Note: the PDK is modified. The flow below ran on IHP SG13G2 with a modified .lib file, in which the cells' delays, pin capacitances and power were randomly rescaled. The results are therefore not those of the original IHP SG13G2. The other PDK files (.lef, .gds, wire RC) are unchanged.

File: src/rtl/switch_cfg_regs.sv
// Memory-mapped config block: shadow port addresses, CTRL with COMMIT, saturating ERR_CNT.
// Ack two edges after request capture; master must drop mem_sel_en before the next request.
module switch_cfg_regs #(
    parameter int NUM_PORTS = 4
) (
    input  logic                   clk,
    input  logic                   rst_n,
    input  logic                   mem_sel_en,
    input  logic [7:0]             mem_addr,
    input  logic [7:0]             mem_wr_data,
    input  logic                   mem_wr_rd_s,
    output logic [7:0]             mem_rd_data,
    output logic                   mem_ack,
    output logic [NUM_PORTS*8-1:0] port_addr,
    output logic                   sw_en
);

    typedef enum logic [1:0] {IDLE, ACCESS, ACK, WAIT_REL} state_t;

    localparam logic [7:0] ADDR_CTRL = 8'h10;
    localparam logic [7:0] ADDR_ERR  = 8'h11;

    state_t                    state_q, state_d;
    logic [7:0]                addr_q, addr_d;
    logic [7:0]                wdat_q, wdat_d;
    logic                      wr_q, wr_d;
    logic [7:0]                rd_q, rd_d;
    logic [7:0]                err_q, err_d;
    logic                      sw_en_q, sw_en_d;
    logic [NUM_PORTS-1:0][7:0] shadow_q, shadow_d;
    logic [NUM_PORTS-1:0][7:0] port_q, port_d;
    logic                      hit_shadow;
    logic [7:0]                shadow_rd;

    always_comb begin
        hit_shadow = 1'b0;
        shadow_rd  = 8'h00;
        for (int i = 0; i < NUM_PORTS; i++) begin
            if (addr_q == 8'(i)) begin
                hit_shadow = 1'b1;
                shadow_rd  = shadow_q[i];
            end
        end
    end

    always_comb begin
        state_d  = state_q;
        addr_d   = addr_q;
        wdat_d   = wdat_q;
        wr_d     = wr_q;
        rd_d     = rd_q;
        err_d    = err_q;
        sw_en_d  = sw_en_q;
        shadow_d = shadow_q;
        port_d   = port_q;
        case (state_q)
            IDLE: begin
                if (mem_sel_en) begin
                    state_d = ACCESS;
                    addr_d  = mem_addr;
                    wdat_d  = mem_wr_data;
                    wr_d    = mem_wr_rd_s;
                end
            end
            ACCESS: begin
                // All register side effects land on the edge leaving ACCESS.
                state_d = ACK;
                rd_d    = 8'h00;
                if (hit_shadow) begin
                    if (wr_q) begin
                        for (int i = 0; i < NUM_PORTS; i++) begin
                            if (addr_q == 8'(i)) shadow_d[i] = wdat_q;
                        end
                    end else begin
                        rd_d = shadow_rd;
                    end
                end else if (addr_q == ADDR_CTRL) begin
                    if (wr_q) begin
                        sw_en_d = wdat_q[0];
                        if (wdat_q[1]) port_d = shadow_q;
                    end else begin
                        rd_d = {7'b0, sw_en_q};
                    end
                end else if (addr_q == ADDR_ERR) begin
                    if (wr_q) err_d = 8'h00;
                    else      rd_d  = err_q;
                end else begin
                    if (!wr_q) rd_d = 8'hFF;
                    if (err_q != 8'hFF) err_d = err_q + 8'h01;
                end
            end
            ACK: begin
                state_d = WAIT_REL;
            end
            WAIT_REL: begin
                if (!mem_sel_en) state_d = IDLE;
            end
            default: begin
                state_d = IDLE;
            end
        endcase
    end

    always_ff @(posedge clk) begin
        if (!rst_n) begin
            state_q  <= IDLE;
            addr_q   <= 8'h00;
            wdat_q   <= 8'h00;
            wr_q     <= 1'b0;
            rd_q     <= 8'h00;
            err_q    <= 8'h00;
            sw_en_q  <= 1'b0;
            shadow_q <= '0;
            port_q   <= '0;
        end else begin
            state_q  <= state_d;
            addr_q   <= addr_d;
            wdat_q   <= wdat_d;
            wr_q     <= wr_d;
            rd_q     <= rd_d;
            err_q    <= err_d;
            sw_en_q  <= sw_en_d;
            shadow_q <= shadow_d;
            port_q   <= port_d;
        end
    end

    assign mem_ack     = (state_q == ACK);
    assign mem_rd_data = (state_q == ACK) ? rd_q : 8'h00;
    assign port_addr   = port_q;
    assign sw_en       = sw_en_q;

endmodule
File: config.mk
export PLATFORM = ihp-sg13g2
export DESIGN_NAME = switch_cfg_regs
export DESIGN_NICKNAME = d
export VERILOG_FILES = /design/src/rtl/switch_cfg_regs.sv
export SDC_FILE = /design/constraint.sdc
export NUM_CORES = 1
export LEC_CHECK = 0
export BUFFER_PORTS_ARGS = -buffer_cell sg13g2_buf_2
export CELL_PAD_IN_SITES_DETAIL_PLACEMENT = 0
export CELL_PAD_IN_SITES_GLOBAL_PLACEMENT = 1
export CORE_MARGIN = 25
export CORE_UTILIZATION = 45
export CTS_CLUSTER_SIZE = 4
export DETAILED_ROUTE_END_ITERATION = 8
export GPL_TIMING_DRIVEN = 0
export LIB_FILES = /design/modified/sg13g2_stdcell_typ_1p20V_25C.lib
export PLACE_DENSITY_LB_ADDON = 0.1
export SLEW_MARGIN = 15
export SYNTH_ARGS = -nofsm -noshare
export SYNTH_HDL_FRONTEND = slang
export SYNTH_SLANG_ARGS = --single-unit
File: constraint.sdc
create_clock -name clk -period 2.65 [get_ports clk]
set_input_delay 0 -clock clk [delete_from_list [all_inputs] [get_ports clk]]
set_output_delay 0 -clock clk [all_outputs]
set_load 0.01 [all_outputs]
File: ihp-sg13g2_excerpts/config.mk
# From ihp-sg13g2/config.mk (excerpt)
# The design's config.mk overrides what is set with ?=.
export DONT_USE_CELLS += \
sg13g2_lgcp_1 \
sg13g2_sighold \
sg13g2_slgcp_1 \
sg13g2_dfrbp_2
export IO_PLACER_V ?= Metal2
export IO_PLACER_H ?= Metal3
export MIN_ROUTING_LAYER    ?= Metal2
export MAX_ROUTING_LAYER    ?= Metal5
File: ihp-sg13g2_excerpts/tech.lef
# From ihp-sg13g2/lef/sg13g2_tech.lef (excerpt)
LAYER Metal1
  TYPE ROUTING ;
  DIRECTION HORIZONTAL ;
  PITCH 0.42 ;
  WIDTH 0.16 ;
END Metal1
LAYER Metal2
  TYPE ROUTING ;
  DIRECTION VERTICAL ;
  PITCH 0.48 ;
  WIDTH 0.20 ;
END Metal2
LAYER Metal3
  TYPE ROUTING ;
  DIRECTION HORIZONTAL ;
  PITCH 0.42 ;
  WIDTH 0.20 ;
END Metal3
LAYER Metal4
  TYPE ROUTING ;
  DIRECTION VERTICAL ;
  PITCH 0.48 ;
  WIDTH 0.20 ;
END Metal4
LAYER Metal5
  TYPE ROUTING ;
  DIRECTION HORIZONTAL ;
  PITCH 0.42 ;
  WIDTH 0.20 ;
END Metal5
# From ihp-sg13g2/lef/sg13g2_stdcell.lef (excerpt)
SITE CoreSite
  CLASS CORE ;
  SIZE 0.48 BY 3.78 ;
END CoreSite
File: ihp-sg13g2_excerpts/setRC.tcl
# From ihp-sg13g2/setRC.tcl (excerpt)
# Resistance in kohm and capacitance in pF, per um of wire. Final timing uses extracted values instead.
set_layer_rc -layer Metal2 -resistance 2.53519E-03 -capacitance 1.69121E-04
set_layer_rc -layer Metal3 -resistance 1.54329E-03 -capacitance 1.82832E-04
set_layer_rc -layer Metal4 -resistance 6.31424E-04 -capacitance 1.66454E-04
set_layer_rc -layer Metal5 -resistance 6.84051E-04 -capacitance 8.57431E-05
set_wire_rc -signal -resistance 2.07259E-03 -capacitance 1.73072E-04
set_wire_rc -clock -resistance 2.48603E-03 -capacitance 1.44812E-04
File: ihp-sg13g2_excerpts/modified/cells.lib
/* Modified .lib (not the original IHP SG13G2 values) */
/* An excerpt, not the whole library; the values are the modified ones that the flow read. Cells:
   for some kinds of gate, the type with the most total area after synthesis. Some cells of the
   worst setup path after synthesis are included. Delay tables are given for some arcs of that path,
   cut to the rows and columns near its slews and loads. Further tables are examples, with their
   first few index points only. Everything else is left out. */
/* /design/modified/sg13g2_stdcell_typ_1p20V_25C.lib (modified) */
library (sg13g2_stdcell_typ_1p20V_25C) {
  delay_model : table_lookup;
  capacitive_load_unit (1,pf);
  leakage_power_unit : "1pW";
  time_unit : "1ns";
  voltage_unit : "1V";
  nom_voltage : 1.2;
  power_lut_template (POWER_7x7ds1) {
    variable_1 : input_transition_time;
    variable_2 : total_output_net_capacitance;
  }
  lu_table_template (TIMING_DELAY_7x7ds1) {
    variable_1 : input_net_transition;
    variable_2 : total_output_net_capacitance;
  }
  power_lut_template (passive_POWER_7x1ds1) {
    variable_1 : input_transition_time;
  }
  cell (sg13g2_a21oi_1) {
    area : 9.072;
    cell_leakage_power : 70.9757;
    pin (Y) {
      direction : "output";
      function : "!((A1*A2)+B1)";
      timing () {
        related_pin : "A2";
        timing_sense : negative_unate;
        timing_type : combinational;
        cell_fall (TIMING_DELAY_7x7ds1) {
          index_1 ("0.0186, 0.0966");
          index_2 ("0.001, 0.0234");
          values ( \
            "0.054658, 0.172804", \
            "0.0906565, 0.219479" \
          );
        }
      }
    }
    pin (A1) {
      direction : "input";
      capacitance : 0.00346601;
    }
    pin (A2) {
      direction : "input";
      capacitance : 0.00350691;
    }
    pin (B1) {
      direction : "input";
      capacitance : 0.00331003;
    }
  }
  cell (sg13g2_and2_1) {
    area : 9.072;
    cell_leakage_power : 74.3094;
    pin (X) {
      direction : "output";
      function : "(A*B)";
      timing () {
        related_pin : "B";
        timing_sense : positive_unate;
        timing_type : combinational;
        cell_rise (TIMING_DELAY_7x7ds1) {
          index_1 ("0.0186, 0.0966, 0.174");
          index_2 ("0.001, 0.0234");
          values ( \
            "0.0829113, 0.163457", \
            "0.119085, 0.200554", \
            "0.143746, 0.226617" \
          );
        }
      }
      internal_power () {
        related_pin : "B";
        rise_power (POWER_7x7ds1) {
          index_1 ("0.0186, 0.0966, 0.174");
          index_2 ("0.001, 0.0234, 0.039");
          values ( \
            "0.00834359, 0.00877333, 0.00877584", \
            "0.00808036, 0.00846505, 0.00856791", \
            "0.00803241, 0.00835308, 0.00839019" \
          );
        }
      }
    }
    pin (A) {
      direction : "input";
      capacitance : 0.0021866;
    }
    pin (B) {
      direction : "input";
      capacitance : 0.00218106;
    }
  }
  cell (sg13g2_buf_2) {
    area : 9.072;
    cell_leakage_power : 90.7725;
    pin (X) {
      direction : "output";
      function : "A";
    }
    pin (A) {
      direction : "input";
      capacitance : 0.00222637;
    }
  }
  cell (sg13g2_buf_4) {
    area : 14.5152;
    pin (X) {
      direction : "output";
      function : "A";
      timing () {
        related_pin : "A";
        timing_sense : positive_unate;
        timing_type : combinational;
        cell_rise (TIMING_DELAY_7x7ds1) {
          index_1 ("0.0186, 0.0966, 0.174");
          index_2 ("0.001, 0.0936");
          values ( \
            "0.0907043, 0.187484", \
            "0.144079, 0.242373", \
            "0.181848, 0.283308" \
          );
        }
      }
    }
    pin (A) {
      direction : "input";
      capacitance : 0.00314683;
    }
  }
  cell (sg13g2_dfrbpq_1) {
    area : 48.9888;
    cell_leakage_power : 449.254;
    pin (Q) {
      direction : "output";
      function : "IQ";
      timing () {
        related_pin : "CLK";
        timing_sense : non_unate;
        timing_type : rising_edge;
        cell_fall (TIMING_DELAY_7x7ds1) {
          index_1 ("0.0186, 0.0966");
          index_2 ("0.001, 0.0234");
          values ( \
            "0.152742, 0.207027", \
            "0.189975, 0.244384" \
          );
        }
      }
    }
    pin (CLK) {
      direction : "input";
      capacitance : 0.00285277;
      internal_power () {
        rise_power (passive_POWER_7x1ds1) {
          index_1 ("0.0186, 0.0966");
          values ( \
            "0.0107154, 0.0103407" \
          );
        }
      }
    }
    pin (D) {
      direction : "input";
      capacitance : 0.00146221;
    }
    pin (RESET_B) {
      direction : "input";
      capacitance : 0.00523926;
    }
    ff (IQ,IQN) {
      clear : "RESET_B'";
      clocked_on : "CLK";
      next_state : "D";
    }
  }
  cell (sg13g2_inv_1) {
    area : 5.4432;
    cell_leakage_power : 40.9521;
    pin (Y) {
      direction : "output";
      function : "!(A)";
      timing () {
        related_pin : "A";
        timing_sense : negative_unate;
        timing_type : combinational;
        cell_rise (TIMING_DELAY_7x7ds1) {
          index_1 ("0.0186, 0.0966");
          index_2 ("0.001, 0.0234, 0.039");
          values ( \
            "0.0224155, 0.0925376, 0.139669", \
            "0.0434184, 0.138843, 0.187853" \
          );
        }
      }
    }
    pin (A) {
      direction : "input";
      capacitance : 0.00283878;
    }
  }
  cell (sg13g2_mux2_1) {
    area : 18.144;
    cell_leakage_power : 209.388;
    pin (X) {
      direction : "output";
      function : "(!S*A0)+(S*A1)";
      timing () {
        related_pin : "A0";
        timing_sense : positive_unate;
        timing_type : combinational;
        cell_rise (TIMING_DELAY_7x7ds1) {
          index_1 ("0.0186, 0.0966, 0.174");
          index_2 ("0.001, 0.0234, 0.039");
          values ( \
            "0.111978, 0.212073, 0.27499", \
            "0.162314, 0.262881, 0.325934", \
            "0.196567, 0.2984, 0.361656" \
          );
        }
      }
      internal_power () {
        related_pin : "S";
        rise_power (POWER_7x7ds1) {
          index_1 ("0.0186, 0.0966, 0.174");
          index_2 ("0.001, 0.0234");
          values ( \
            "0.00880447, 0.00917365", \
            "0.00871587, 0.00906633", \
            "0.0086856, 0.00896739" \
          );
        }
      }
    }
    pin (A0) {
      direction : "input";
      capacitance : 0.00289177;
    }
    pin (A1) {
      direction : "input";
      capacitance : 0.00299999;
    }
    pin (S) {
      direction : "input";
      capacitance : 0.00525232;
    }
  }
  cell (sg13g2_nand2_1) {
    area : 7.2576;
    cell_leakage_power : 73.121;
    pin (Y) {
      direction : "output";
      function : "!(A*B)";
    }
    pin (A) {
      direction : "input";
      capacitance : 0.00282821;
    }
    pin (B) {
      direction : "input";
      capacitance : 0.00291856;
    }
  }
  cell (sg13g2_nand2b_1) {
    area : 9.072;
    pin (Y) {
      direction : "output";
      function : "!(!A_N*B)";
      timing () {
        related_pin : "A_N";
        timing_sense : positive_unate;
        timing_type : combinational;
        cell_rise (TIMING_DELAY_7x7ds1) {
          index_1 ("0.0186, 0.0966");
          index_2 ("0.001, 0.0234");
          values ( \
            "0.0656333, 0.148129", \
            "0.107656, 0.190871" \
          );
        }
      }
    }
    pin (A_N) {
      direction : "input";
      capacitance : 0.00219734;
    }
    pin (B) {
      direction : "input";
      capacitance : 0.00296486;
    }
  }
  cell (sg13g2_nor2_1) {
    area : 7.2576;
    cell_leakage_power : 77.9481;
    pin (Y) {
      direction : "output";
      function : "!(A+B)";
    }
    pin (A) {
      direction : "input";
      capacitance : 0.00276702;
    }
    pin (B) {
      direction : "input";
      capacitance : 0.00265634;
    }
  }
  cell (sg13g2_nor3_1) {
    area : 9.072;
    pin (Y) {
      direction : "output";
      function : "!(A+B+C)";
      timing () {
        related_pin : "B";
        timing_sense : negative_unate;
        timing_type : combinational;
        cell_rise (TIMING_DELAY_7x7ds1) {
          index_1 ("0.0186, 0.0966");
          index_2 ("0.001, 0.0234, 0.039");
          values ( \
            "0.116979, 0.443071, 0.667364", \
            "0.158232, 0.490186, 0.715083" \
          );
        }
      }
    }
    pin (A) {
      direction : "input";
      capacitance : 0.00273999;
    }
    pin (B) {
      direction : "input";
      capacitance : 0.00275026;
    }
    pin (C) {
      direction : "input";
      capacitance : 0.00263787;
    }
  }
  cell (sg13g2_o21ai_1) {
    area : 9.072;
    cell_leakage_power : 78.5168;
    pin (Y) {
      direction : "output";
      function : "!((A1+A2)*B1)";
      timing () {
        related_pin : "A1";
        timing_sense : negative_unate;
        timing_type : combinational;
        cell_rise (TIMING_DELAY_7x7ds1) {
          index_1 ("0.0186, 0.0966");
          index_2 ("0.001, 0.0234");
          values ( \
            "0.062831, 0.210209", \
            "0.0896274, 0.24067" \
          );
        }
      }
    }
    pin (A1) {
      direction : "input";
      capacitance : 0.00354013;
    }
    pin (A2) {
      direction : "input";
      capacitance : 0.00350763;
    }
    pin (B1) {
      direction : "input";
      capacitance : 0.00337011;
    }
  }
  cell (sg13g2_or3_1) {
    area : 12.7008;
    cell_leakage_power : 60.9615;
    pin (X) {
      direction : "output";
      function : "(A+B+C)";
    }
    pin (A) {
      direction : "input";
      capacitance : 0.00241263;
    }
    pin (B) {
      direction : "input";
      capacitance : 0.0023507;
    }
    pin (C) {
      direction : "input";
      capacitance : 0.00223486;
    }
  }
  cell (sg13g2_or4_1) {
    area : 14.5152;
    pin (X) {
      direction : "output";
      function : "(A+B+C+D)";
      timing () {
        related_pin : "A";
        timing_sense : positive_unate;
        timing_type : combinational;
        cell_fall (TIMING_DELAY_7x7ds1) {
          index_1 ("0.0186, 0.0966, 0.174");
          index_2 ("0.001, 0.0234");
          values ( \
            "0.188188, 0.276025", \
            "0.214635, 0.302451", \
            "0.233713, 0.322161" \
          );
        }
      }
    }
    pin (A) {
      direction : "input";
      capacitance : 0.0024067;
    }
    pin (B) {
      direction : "input";
      capacitance : 0.00232235;
    }
    pin (C) {
      direction : "input";
      capacitance : 0.00229188;
    }
    pin (D) {
      direction : "input";
      capacitance : 0.00221553;
    }
  }
  cell (sg13g2_tiehi) {
    area : 7.2576;
    cell_leakage_power : 26.7104;
    pin (L_HI) {
      direction : "output";
      function : "1";
    }
  }
}
# results with the modified .lib
Word-level counts from Yosys, hierarchy flattened. Index checks and enable logic that the tools add are counted. W data, S select, Z words.

Flip-flop bits (word level): 100. Bits in latches: 0. Memory bits (writable): 0. Bits in read-only memories: 0. Input port bits: 20. Output and inout bits: 42. Memories kept: 0.

Add/sub/neg operators: 1. Multiply operators: 0. Div/mod/pow operators: 0. $lt $le $gt $ge: 0. Equality and inequality tests: 11. Shifts and indexed selects: 0. Mux-type cells: 21. Bitwise gates (word level): 2. Reduce and logical (&&, ||, !) cells: 12.

Operators with widths (count): $mux W8 (13); $reduce_and A4 Y1 (6); $eq A8 B2 Y1 const B (2); $eq A8 B5 Y1 const B (2); $add A8 B1 Y8 const B (1); $eq A8 B1 Y1 const B (1); $logic_not A8 Y1 (1); $ne A8 B8 Y1 const B (1); $pmux W2 S4 (1); $mux W1 (5); $reduce_and A5 Y1 (1); $eq A2 B2 Y1 const B (2); $mux W2 (2); $ne A2 B2 Y1 const B (2); $reduce_and A2 Y1 (2); $eq A2 B1 Y1 const B (1); $logic_not A2 Y1 (1); $not A1 Y1 (2); $reduce_bool A2 Y1 (1).

Depth between registers and ports, before layout.
Depth in word-level cells: 7. Gate-level depth with buffers: 10. Mapped depth without buffers: 5.

Least setup slack after synthesis. OpenSTA, ideal clock, no wires.

Path type: register to register. From: reg addr_q[4]. To: reg shadow_q[14] (netlist name). Library setup time: 134 ps. Arrival time: 1442 ps. Required time: 2516 ps. Slack: 1074 ps. Stages on the path, launching flop included: 11. Buffers on the path: 5. Clock period less this slack: 1576 ps. Cells stage by stage: dfrbpq_1 buf_8 or4_1 buf_4 nor3_1 buf_4 and2_1 buf_8 buf_8 nand2b_1 a21oi_1.

Cells in the longest elaborated chain, start to end: 6. Elaborated cells on any way between the ends: 9. Classes of those cells: eq/ne: 3; mux: 4; reduce/logical: 2.

RTL lines: start: declaration (line 24) `logic [7:0] addr_q, addr_d;`; start signal: assignment (line 117) `addr_q <= addr_d;`; $logic_not A8 Y1 (line 39) `if (addr_q == 8'(i)) begin`; $mux W1 (4 in a row) (line 39); $reduce_and A4 Y1 (no source line) (*); end signal: assignment (line 123) `shadow_q <= shadow_d;`; end: declaration (line 30) `logic [NUM_PORTS-1:0][7:0] shadow_q, shadow_d;`.

Mark *: on every way between the ends. The rest lies on a longest branch, timed or not. A chain may end at the register's enable or synchronous reset.

Worst setup path in the final report.
From: reg addr_q[4]. To: reg shadow_q[15] (netlist name).

The elaborated chain is that of the path after synthesis.

Use of the excerpt's cells after synthesis.
Cells by type: dfrbpq_1 (count 100, area of all instances 4898.9 um^2); mux2_1 (count 58, area of all instances 1052.4 um^2); and2_1 (count 75, area of all instances 680.4 um^2); nand2_1 (count 46, area of all instances 333.8 um^2); a21oi_1 (count 35, area of all instances 317.5 um^2); nand2b_1 (count 31, area of all instances 281.2 um^2); o21ai_1 (count 18, area of all instances 163.3 um^2); buf_2 (count 17, area of all instances 154.2 um^2); buf_4 (count 6, area of all instances 87.1 um^2); nor2_1 (count 12, area of all instances 87.1 um^2); nor3_1 (count 6, area of all instances 54.4 um^2); inv_1 (count 8, area of all instances 43.5 um^2); or3_1 (count 2, area of all instances 25.4 um^2); or4_1 (count 1, area of all instances 14.5 um^2); tiehi (count 1, area of all instances 7.3 um^2); other types (16) (count 82, area of all instances 955.7 um^2); all cells (count 498, area of all instances 9156.8 um^2).

Cell delays on the worst setup path before layout. OpenSTA, ideal clock, no wires.

Path type: register to register. Clock arrival at the launching flip-flop: 0.0000 ns.

Arc by arc: dfrbpq_1 (timing arc CLK to Q, edge in and out rise to fall, input slew 0.0000 ns, load 0.0072 pF, arc delay 0.1588 ns); buf_8 (timing arc A to X, edge in and out fall to fall, input slew 0.0318 ns, load 0.0259 pF, arc delay 0.1000 ns); or4_1 (timing arc A to X, edge in and out fall to fall, input slew 0.0329 ns, load 0.0057 pF, arc delay 0.2115 ns); buf_4 (timing arc A to X, edge in and out fall to fall, input slew 0.0512 ns, load 0.0331 pF, arc delay 0.1286 ns); nor3_1 (timing arc B to Y, edge in and out fall to rise, input slew 0.0520 ns, load 0.0033 pF, arc delay 0.1681 ns); buf_4 (timing arc A to X, edge in and out rise to rise, input slew 0.1395 ns, load 0.0291 pF, arc delay 0.1953 ns); and2_1 (timing arc B to X, edge in and out rise to rise, input slew 0.0645 ns, load 0.0074 pF, arc delay 0.1274 ns); buf_8 (timing arc A to X, edge in and out rise to rise, input slew 0.0582 ns, load 0.0208 pF, arc delay 0.1060 ns); buf_8 (timing arc A to X, edge in and out rise to rise, input slew 0.0329 ns, load 0.0287 pF, arc delay 0.0943 ns); nand2b_1 (timing arc A_N to Y, edge in and out rise to rise, input slew 0.0363 ns, load 0.0036 pF, arc delay 0.0846 ns); a21oi_1 (timing arc A2 to Y, edge in and out rise to fall, input slew 0.0411 ns, load 0.0015 pF, arc delay 0.0676 ns).

Arrival time: 1.4422 ns. Required time: 2.5162 ns. Slack: 1.0740 ns.

# results with the modified .lib
==> run_results.csv <==
group,metric,value,unit
outcome,status,"finished with violations",
outcome,violations,"fanout limit",
floorplan,dieWidth,193,µm
layout,drive_above_1_share,16.1,%
clock_tree,cts_sinks,100,
global_route,grt_max_degree,17,
global_route,antenna_found_initial,0,
yosys,synth_seq_cells,100,
drt,detail-route-antenna-nets,0,
floorplan,tapCellCount,0,
sta,relSlewSlack,75.5,%
floorplan,core_area,19900,µm²
sta,final_max_slew_viol_count,0,
drt,drt-initial-drc-count,239,
yosys,synth.avg_cell_area,18.4,µm²
clock_tree,cts_buffers,17,
floorplan,die_h,193,µm
drt,vias,4061,
clock_tree,cts_root_buffer,"buf_8",
yosys,syn-instance-count,498,
floorplan,start_util,46.1,%
setup_path,crit_required,2.88,ns
yosys,ys_seq_area_share,53.5,%
clock_tree,tritoncts,"done",
sta,setup_tns,0,ns
yosys,syn_area,9160,µm²
floorplan,rows,37,
global_route,overflow,0,
layout,diodes,0,
sta,drv_fanout,1,
global_route,grt_pass1_wl,30.3,mm
layout,final_cell_mix,"100 x dfrbpq_1, 100 x tiehi, 81 x buf_2",
setup_path,cp-end-kind,"flip-flop",
yosys,yosysUniqueCellTypes,31,
floorplan,die_area,37100,µm²
clock_tree,htree_levels,4,
global_route,grt_use_total,7.45,%
setup_path,worstPathArrival,2.68,ns
drt,post_drt_wl_per_cell,26.8,µm
place,port_buffers,60,
drt,wl_metal2,10.4,mm
sta,fin_crit,2.45,ns
job,cap_violations,0,
drt,drt-pass1-iter-count,4,
clock_tree,clk_path_buf_depth,2,
layout,nets,744,
drt,route.metal4.wl,645,µm
power,totalPowerFinal,3.60,mW
sta,hold_viol,0,
drt,dr_wl_metal3,8.66,mm
layout,areaGrowthSynthToFinish,28.7,%
sta,max_slew.worst_pin.slew,0.613,ns
place,dpl.hpwl,15.4,mm
drt,drc,0,
setup_path,crit_fanout,8,
clock_tree,insertion_delay,0.37,ns
sta,period_share,92.5,%
sta,clock_skew,0.00343,ns
drt,routed_wl,19.7,mm
hold_path,hold_class,"flip-flop to flip-flop",
sta,setup_viol,0,
floorplan,ioPinCount,62,
clock_tree,clk_pin_slew,0.04,ns
power,cellPowerDensity,306,nW/µm²
power,p_leak,299,nW
setup_path,startpoint_type,"flip-flop",
sta,fmax,0.408,GHz
yosys,synth_warnings,1,
sta,rsz0062_at_grt,"no",
global_route,grt_pass1_vias,4206,
drt,via_per_inst,5.53,
power,peakVddDrop,4070,µV
setup_path,critical_path_class,"flip-flop to flip-flop",
place,place_congestion,0.489,
layout make-up:
type                            count  area (µm²)
Multi-Input combinational cell    342        3730
Buffer                             47         497
Sequential cell                   100        4900
Tie cell                          100         726
Timing Repair Buffer              108        1070
Clock buffer                       17         749
Inverter                            8        43.5
Fill cell                        1063        8090
Clock inverter                     12        65.3
path summary, 6_finish.rpt:
kind                                              from                   endpoint  slack [ns]  cells past startpoint
worst max register to register  addr_q[4]$_SDFFE_PN0P_  shadow_q[15]$_SDFFE_PN0P_        0.20                     14
worst max-delay path            addr_q[4]$_SDFFE_PN0P_  shadow_q[15]$_SDFFE_PN0P_        0.20                     14
worst min-delay path             err_q[4]$_SDFFE_PN0P_      err_q[4]$_SDFFE_PN0P_        0.34                      2
worst min register to register   err_q[4]$_SDFFE_PN0P_      err_q[4]$_SDFFE_PN0P_        0.34                      2
power breakdown:
part | switching (mW) | internal (mW)
clock network | 0.440 | 0.892
registers | 0.0168 | 2.02
logic | 0.135 | 0.0988
total | 0.592 | 3.01
synthesized netlist by cell type, drive strengths merged:
cell | n | area share (%)
and3 | 2 | 0.28
a22oi | 13 | 1.5
or3 | 2 | 0.28
inv | 8 | 0.48
nor2b | 3 | 0.30
nand2 | 46 | 3.6
nor4 | 4 | 0.83
and2 | 75 | 7.4
dfrbpq | 100 | 53
nand3 | 11 | 1.1
o21ai | 18 | 1.8
nand4 | 7 | 0.83
mux2 | 58 | 11
a21oi | 35 | 3.5
nand3b | 1 | 0.14
and4 | 1 | 0.16
tiehi | 1 | 0.079
nor2 | 13 | 1.1
buf | 47 | 5.4
nand2b | 32 | 3.2
or2 | 1 | 0.099
a221oi | 11 | 1.7
nor3 | 8 | 0.95
or4 | 1 | 0.16
flip-flops by register name (all words and copies together) (netlist names):
register and flops:
addr_q 8, shadow_q 32, port_addr 32, rd_q 8, wdat_q 8, wr_q 1, err_q 8, state_q 2
sw_en 1
through the flow:
stage / utilization, % / setup WS (ns) / hold WS (ns) / instance area, µm² / std cells
floorplan: - / 1.07 / 0.141 / 9880 / 597
global placement: 52.4 / 0.786 / 0.260 / 10400 / 657
detailed placement: 53.5 / -0.0768 / 0.267 / 10600 / 685
CTS: 59.2 / 0.0246 / 0.339 / 11800 / 733
global route: 59.3 / 0.0480 / 0.360 / 11800 / 734
finish: 59.3 / 0.198 / 0.335 / 11800 / 734
repair_timing:
item	in CTS	in global routing
gates resized for setup	2	4
pin swaps	0	1
setup buffers	0	1
hold endpoints to repair	20	0
cloned	0	0
hold buffers	19	0
setup endpoints to repair	6	18
worst max-delay path, cell delays in order, from the launching register on:
cell and delay (ns):
dfrbpq_1 0.18, buf_8 0.09, buf_2 0.16, or4_1 0.26, buf_4 0.13, buf_1 0.21, nor3_2 0.21, buf_4 0.18
buf_2 0.17, and2_1 0.15, buf_8 0.12, buf_8 0.09, buf_2 0.15, nand2_1 0.11, a21oi_1 0.10
routing by layer:
metal / part of all wire, % / GRT usage [%]
Metal3: 44 / 11.5
Metal4: 3.3 / 0.255
Metal2: 53 / 18.8
Metal5: 0.061 / 0
cell families (layout without fill, tap and decap cells):
| logic type | after synthesis | in the layout | share of synthesized area (%) |
|---|---|---|---|
| buf+inv | 55 | 192 | 5.90 |
| flops | 100 | 100 | 53.5 |
| compound gates | 77 | 77 | 8.53 |
| simple gates | 207 | 207 | 20.5 |
| mux | 58 | 58 | 11.5 |
| other cells | 1 | 100 | 0.0793 |
Power figures use the tool's default switching activity.
